<file path="src/rtl/store_merge_unit.sv">
// Store merge unit: turns SB/SH/SW requests into whole-word writes on a memory
// without byte enables. Partial stores read the word, merge the new bytes into
// their big-endian lane(s) and write the word back; SW writes straight through.
// Misaligned or illegal requests are answered with a one-cycle error pulse.
module store_merge_unit #(
    parameter int ADDR_W = 32
) (
    input  logic              clk,
    input  logic              rst_n,
    input  logic              req_valid,
    output logic              req_ready,
    input  logic [5:0]        opcode,
    input  logic [ADDR_W-1:0] addr,
    input  logic [31:0]       store_data,
    output logic [ADDR_W-3:0] mem_addr,
    output logic              mem_re,
    input  logic              mem_rvalid,
    input  logic [31:0]       mem_rdata,
    output logic              mem_we,
    output logic [31:0]       mem_wdata,
    input  logic              mem_ack,
    output logic              done,
    output logic              misalign,
    output logic [3:0]        wmask
);

    // Store opcodes (MIPS encoding, same values as the shared opcode header)
    localparam logic [5:0] OP_SB = 6'b101000;
    localparam logic [5:0] OP_SH = 6'b101001;
    localparam logic [5:0] OP_SW = 6'b101011;

    localparam logic [2:0] IDLE  = 3'd0;
    localparam logic [2:0] READ  = 3'd1;
    localparam logic [2:0] WAIT  = 3'd2;
    localparam logic [2:0] WRITE = 3'd3;
    localparam logic [2:0] DONE  = 3'd4;
    localparam logic [2:0] ERR   = 3'd5;

    logic [2:0]        state_q;
    logic [ADDR_W-3:0] waddr_q;
    logic [1:0]        off_q;
    logic              half_q;
    logic [15:0]       sdata_q;
    logic [31:0]       wdata_q;
    logic [3:0]        wmask_q;

    logic              req_ok;
    logic [31:0]       merged;
    logic [3:0]        lanes;

    // Alignment/legality of the request presented on the inputs
    always_comb begin
        req_ok = 1'b0;
        if (opcode == OP_SB) begin
            req_ok = 1'b1;
        end else if (opcode == OP_SH) begin
            req_ok = ~addr[0];
        end else if (opcode == OP_SW) begin
            req_ok = (addr[1:0] == 2'b00);
        end
    end

    // Merge the registered store bytes into the word returned by the read
    always_comb begin
        merged = mem_rdata;
        lanes  = 4'b0000;
        if (half_q) begin
            if (off_q[1]) begin
                merged[15:0] = sdata_q;
                lanes        = 4'b0011;
            end else begin
                merged[31:16] = sdata_q;
                lanes         = 4'b1100;
            end
        end else begin
            unique case (off_q)
                2'd0: begin merged[31:24] = sdata_q[7:0]; lanes = 4'b1000; end
                2'd1: begin merged[23:16] = sdata_q[7:0]; lanes = 4'b0100; end
                2'd2: begin merged[15:8]  = sdata_q[7:0]; lanes = 4'b0010; end
                2'd3: begin merged[7:0]   = sdata_q[7:0]; lanes = 4'b0001; end
            endcase
        end
    end

    // Transaction sequencing and registered request/write data
    always_ff @(posedge clk) begin
        if (!rst_n) begin
            state_q <= IDLE;
            waddr_q <= '0;
            off_q   <= 2'd0;
            half_q  <= 1'b0;
            sdata_q <= 16'h0;
            wdata_q <= 32'h0;
            wmask_q <= 4'h0;
        end else begin
            case (state_q)
                IDLE: begin
                    if (req_valid) begin
                        waddr_q <= addr[ADDR_W-1:2];
                        off_q   <= addr[1:0];
                        half_q  <= (opcode == OP_SH);
                        // only the low halfword can ever be merged
                        sdata_q <= store_data[15:0];
                        if (!req_ok) begin
                            state_q <= ERR;
                        end else if (opcode == OP_SW) begin
                            wdata_q <= store_data;
                            wmask_q <= 4'b1111;
                            state_q <= WRITE;
                        end else begin
                            state_q <= READ;
                        end
                    end
                end
                READ: state_q <= WAIT;
                WAIT: begin
                    if (mem_rvalid) begin
                        wdata_q <= merged;
                        wmask_q <= lanes;
                        state_q <= WRITE;
                    end
                end
                WRITE: begin
                    if (mem_ack) begin
                        state_q <= DONE;
                    end
                end
                DONE:    state_q <= IDLE;
                ERR:     state_q <= IDLE;
                default: state_q <= IDLE;
            endcase
        end
    end

    // Outputs are decoded from the registered state only
    always_comb begin
        req_ready = (state_q == IDLE);
        mem_re    = (state_q == READ);
        mem_we    = (state_q == WRITE);
        done      = (state_q == DONE) || (state_q == ERR);
        misalign  = (state_q == ERR);
        mem_addr  = waddr_q;
        mem_wdata = wdata_q;
        wmask     = wmask_q;
    end

endmodule

</file>
<file path="config.mk">
export PLATFORM = ihp-sg13g2
export DESIGN_NAME = store_merge_unit
export DESIGN_NICKNAME = d
export VERILOG_FILES = /design/src/rtl/store_merge_unit.sv
export SDC_FILE = /design/constraint.sdc
export NUM_CORES = 1
export LEC_CHECK = 0
export BUFFER_PORTS_ARGS = -buffer_cell sg13g2_buf_2
export CORE_UTILIZATION = 56
export DETAILED_ROUTE_END_ITERATION = 7
export PLACE_DENSITY = 0.88
export SKIP_CTS_REPAIR_TIMING = 1
export SYNTH_ARGS = -nofsm -noshare
export SYNTH_HDL_FRONTEND = slang
export SYNTH_SLANG_ARGS = --single-unit
</file>
<file path="constraint.sdc">
create_clock -name clk -period 2.85 [get_ports clk]
set_input_delay 0.57 -clock clk [delete_from_list [all_inputs] [get_ports clk]]
set_output_delay 0.57 -clock clk [all_outputs]
set_load 0.005 [all_outputs]
</file>
==> flow_summary.toml, run 1 <==
[drt]
dr_wl_metal4_um = 1100
post_drt_wl_per_cell_um = 25.00
ant_nets = 0
vias_per_cell = 5.613
firstDrtPassIters = 5
wl_metal2_um = 11060
dr_wl_metal3_um = 9033
drc = 0
via_count = 4760
dr.first_iter.drc_count = 343
wl_um = 21200

[place]
dpl_cell_area_mm2 = 0.01074
io_buffers = 177
dpl.hpwl_um = 17470
placed_cells = 823
gp_congestion = 0.6105

[power_and_ir_drop]
switching_share_pct = 19.34
p_total_uw = 2934
p_int_uw = 2366
seq_power_share_pct = 61.8
cellPowerDensity_mw_per_mm2 = 262.6
peakVddDrop_uv = 5399
power_switching_uw = 567.3
clkPwrFrac_pct = 25.5
combPwrFrac_pct = 12.7
leakagePower_uw = 0.3009

[sta]
worst_pin_slew_ns = 0.3594
final_hold_viol_count = 0
rsz0062_at_grt = "false"
finalSetupTns_ns = 0
layout_min_cycle_time_ns = 1.697
maxSlewHeadroom_pct = 85.67
holdWs_ns = 0.2966
setup_viol = 0
fmax_ghz = 0.5892
fanout_violations = 1
skew_ns = 0.005846
finalCritPeriodShare_pct = 59.55
slew_viol_final = 0

[global_route]
antenna_found_initial = 0
grt_pass1_wl_um = 33230
grt_pass1_vias = 4924
grt_use_total_pct = 11.32
grt.overflow.total = 0
grt_max_degree = 17

[cells_and_area]
layout_commonest_cell = "buf_2"
nFillCells = 706
layout_common_cells = "buf_2, nand2_1, dfrbpq_1, tiehi, a21oi_1"
area_growth_pct = 28.56
multi_input_area_mm2 = 0.003741
ff_latch_area_mm2 = 0.004311
design_area_mm2 = 0.01117
layout.cells.non_filler = 848
num-nets-final = 949
final_layout_size_suffix_gt1_share_pct = 24.76
antenna_cells = 0

[clock_network]
cts_buffers = 17
htree_levels = 4
clk_latency_ns = 0.33
clk_pin_slew_ns = 0.03
clockBufferDepth = 2
clock-root-buffer = "buf_4"
cts_tree = "done"
clkSinkCount = 88

[yosys]
synth_cell_types = 29
syn_area_mm2 = 0.008691
synth_top_area_share_pct = 49.61
ys_seq_elements = 88
synth_area_leaders = "dfrbpq_1, nand2_1, a21oi_1, o21ai_1, buf_8"
synthCells = 551
synth_warnings = 1
synth_area_leader_cell = "dfrbpq_1"
syn_area_per_cell_um2 = 15.77
ys_seq_area_share_pct = 49.61

[setup_path]
cp.arrival_ns = 1.89
crit_path_end_kind = "flop"
critPathMaxFanout = 8
required_ns = 3.05
crit_type = "flop to flop"
cp-start-kind = "flop"

[die]
die_y_um = 159.6
tapCellCount = 0
die_area_mm2 = 0.02546
core_mm2 = 0.01498
ios = 178
row_count = 32
start_util_pct = 58.02
die_w_um = 159.6

[min_path]
hold_path_class = "flop to flop"

[run_status]
violations = "max-fanout violations"
status = "finished, violations left"

[job]
drv_cap = 0
[final timing paths]
check | from | end | slack [ns] | cells past startpoint
worst max-delay path | state_q[1] | mem_wdata[23] | 1.15 | 8
worst min-delay path | mem_addr[24] | mem_addr[24] | 0.30 | 2
worst max register to register | state_q[1] | mem_wdata[23] | 1.15 | 8
worst min register to register | mem_addr[24] | mem_addr[24] | 0.30 | 2
[flip-flops by register name (all words and copies together) (netlist names)]
| name | count |
|---|---|
| half_q | 1 |
| mem_addr | 30 |
| mem_wdata | 32 |
| off_q | 2 |
| sdata_q | 16 |
| state_q | 3 |
| wmask | 4 |
[cells by family (layout without fill, tap and decap cells)]
group / count (synthesis) / count (layout) / share of synthesized area [%]
AOI/OAI and AO/OA: 177 / 177 / 20.33
other: 1 / 88 / 0.08351
and+or+nand+nor: 231 / 231 / 22.72
DFF: 88 / 88 / 49.61
buffers and inverters: 54 / 264 / 7.266
[cells in the mapped netlist]
cell and count:
a21o_1 9, a21oi_1 74, a21oi_2 2, a221oi_1 15, a22oi_1 20, and2_1 16, and3_1 2, buf_1 22
buf_2 7, buf_4 8, buf_8 11, dfrbpq_1 88, inv_1 6, nand2_1 116, nand2_2 1, nand2b_1 20
nand3_1 17, nand3b_1 4, nand4_1 1, nor2_1 11, nor2_2 1, nor2b_1 19, nor2b_2 1, nor3_1 11
nor3_2 9, nor4_2 1, o21ai_1 57, or2_1 1, tiehi 1
[worst max-delay path: stages, from the launching register on]
cell and delay, ns:
dfrbpq_1 0.26, nor3_2 0.08, and2_1 0.13, buf_1 0.13
a22oi_1 0.31, buf_1 0.24, buf_1 0.20, nand3_1 0.15
o21ai_1 0.07
[power groups by stage]
stage | clock (uW) | combinational (uW) | sequential (uW)
2_1_floorplan | 0 | 234 | 1820
4_1_cts | 763 | 368 | 1810
3_5_place_dp | 0 | 365 | 1830
3_3_place_gp | 0 | 353 | 1830
5_1_grt | 818 | 414 | 1820
6_report | 747 | 372 | 1810
[final cells by class]
class | instances | area share [%]
multi-input cells | 408 | 33.48
inverters | 6 | 0.2923
clock inverters | 8 | 0.3897
flip-flops and latches | 88 | 38.58
tie cells | 88 | 5.716
repair buffers | 233 | 18.03
clock buffers | 17 | 3.508
[layer usage]
layer | up-vias | GRT usage, % | share of wire (%)
Metal5 | - | 0 | 0
Metal4 | 0 | 0.5310 | 5.2
Metal3 | 164 | 16.93 | 43
Metal2 | 2124 | 29.40 | 52
Metal1 | 2472 | - | -
[per-stage QoR]
step	util (%)	setup WS, ns
2_1_floorplan	-	1.448
5_1_grt	74.59	0.9665
3_3_place_gp	71.68	0.9872
4_1_cts	74.59	1.157
3_5_place_dp	71.68	0.8697
6_report	74.59	1.153
(Power assumes the default switching activity.)
==> inputs of run 2 (changes only) <==
CORE_UTILIZATION = 52   (was 56)
PLACE_DENSITY = 0.82   (was 0.88)
clock period = 1.7 ns   (was 2.85 ns; I/O delays follow)
==> flow_summary.toml, run 2 (synthesis gave the netlist of run 1 again) <==
[place]
gp_congestion = 0.5773
io_buffers = 177
dpl.hpwl_um = 17040

[power_and_ir_drop]
leakagePower_uw = 0.3578
cellPowerDensity_mw_per_mm2 = 437.3
p_total_uw = 4915
peakVddDrop_uv = 7987

[drt]
firstDrtPassIters = 4
dr.first_iter.drc_count = 298
dr_wl_metal3_um = 8916
vias_per_cell = 5.575
dr_wl_metal4_um = 703
wl_metal2_um = 10960
top_layer = "Metal4"
drc = 0
via_count = 4772
post_drt_wl_per_cell_um = 24.04
wl_um = 20580
ant_nets = 0

[sta]
finalCritPeriodShare_pct = 83.03
fmax_ghz = 0.7085
layout_min_cycle_time_ns = 1.411
rsz0062_at_grt = "false"
slew_viol_final = 0
worst_pin_slew_ns = 0.2269
setup_viol = 0
maxSlewHeadroom_pct = 90.95
finalSetupTns_ns = 0
fanout_violations = 1
final_hold_viol_count = 0
skew_ns = 0.004118

[cells_and_area]
final_layout_size_suffix_gt1_share_pct = 24.77
antenna_cells = 0
area_growth_pct = 29.33
finalCoreUtilization_pct = 70.05
nFillCells = 800
layout_commonest_cell = "buf_2"
layout_common_cells = "buf_2, nand2_1, dfrbpq_1, tiehi, a21oi_1"
largest_reg_flops = 32
num-nets-final = 957

[setup_path]
rr_worst_depth = 7
cpMostUsedCell = "buf_1"
worstReg2RegEnd = "mem_addr[3]"
crit_path_end_kind = "flop"
rrSetupSlack_ns = 0.29
cp.arrival_ns = 1.61
critPathMaxFanout = 8
cp-start-kind = "flop"
cpPeakStageDelay_ns = 0.23
crit_type = "flop to flop"
required_ns = 1.90
slowest_stage = "dfrbpq_1"
cp_cell_sequence = "nor3_2 -> and2_1 -> buf_1 -> buf_1 -> buf_1 -> nand2_1 -> a21oi_1"
reg2reg_from = "state_q[2]"

[global_route]
grt_pass1_wl_um = 31660
antenna_found_initial = 0
grt_use_total_pct = 10.28
grt_pass1_vias = 4909
grt_max_degree = 17
grt.overflow.total = 0

[die]
die_w_um = 164.3
die_y_um = 164.3
ios = 178
start_util_pct = 54.16
row_count = 33
core_mm2 = 0.01605
tapCellCount = 0
die_area_mm2 = 0.02699

[clock_network]
clk_pin_slew_ns = 0.04
cts_tree = "done"
cts_buffers = 17
clockBufferDepth = 2
clk_latency_ns = 0.33
clock-root-buffer = "buf_4"
htree_levels = 4
clkSinkCount = 88

[run_status]
violations = "max-fanout violations"
status = "finished, violations left"

[min_path]
hold_path_class = "input pin to flop"
min_from = "addr[16]"
worstHoldEndpoint = "mem_addr[14]"
min_path_cells = 3

[job]
drv_cap = 0
run 2: report_power, final:
| part | switching [uW] | internal (uW) |
|---|---|---|
| clock | 528 | 723 |
| sequential | 61.6 | 2980 |
| combinational | 355 | 270 |
run 2: critical path: cells and delay by family, from the launching register on:
| kind | cells | cell delay [ns] |
|---|---|---|
| and+or+nand+nor | 3 | 0.42 |
| AOI/OAI and AO/OA | 1 | 0.07 |
| DFF | 1 | 0.23 |
| buffers and inverters | 3 | 0.56 |
run 2: how the worst max path moves through the flow:
stage          depth (start not counted)  slack (ns)       start            end
2_1_floorplan                          8        0.53   opcode[2]  mem_wdata[22]
3_3_place_gp                           8        0.24   opcode[2]  mem_wdata[11]
3_5_place_dp                           8        0.17   opcode[4]  mem_wdata[14]
4_1_cts                                7        0.29  state_q[2]    mem_addr[9]
5_1_grt                                7        0.15  state_q[2]    mem_addr[3]
6_report                               7        0.29  state_q[2]    mem_addr[3]
run 2: final cells by class:
cell class	count	area, um2	area share [%]
clock buffer	17	391.9	3.487
clock inverter	8	43.55	0.3874
inverter	6	32.66	0.2906
multi-input combinational	408	3741	33.28
sequential	88	4311	38.35
tie	88	638.7	5.682
timing repair buffer	241	2081	18.51
run 2: stage by stage:
step | setup slack, ns | hold slack [ns] | instance area (um2) | std cells
finish | 0.2886 | 0.1782 | 11240 | 856
global placement | 0.2379 | 0.2769 | 10800 | 831
floorplan | 0.5277 | 0.2739 | 9322 | 638
CTS | 0.2925 | 0.1630 | 11240 | 856
global route | 0.1455 | 0.1539 | 11240 | 856
detailed placement | 0.1663 | 0.2839 | 10800 | 831
run 2: metal layers:
layer | global-route usage [%] | vias up
Metal5 | 0 | -
Metal4 | 0 | 0
Metal3 | 15.96 | 143
Metal2 | 26.22 | 2142
Metal1 | - | 2487
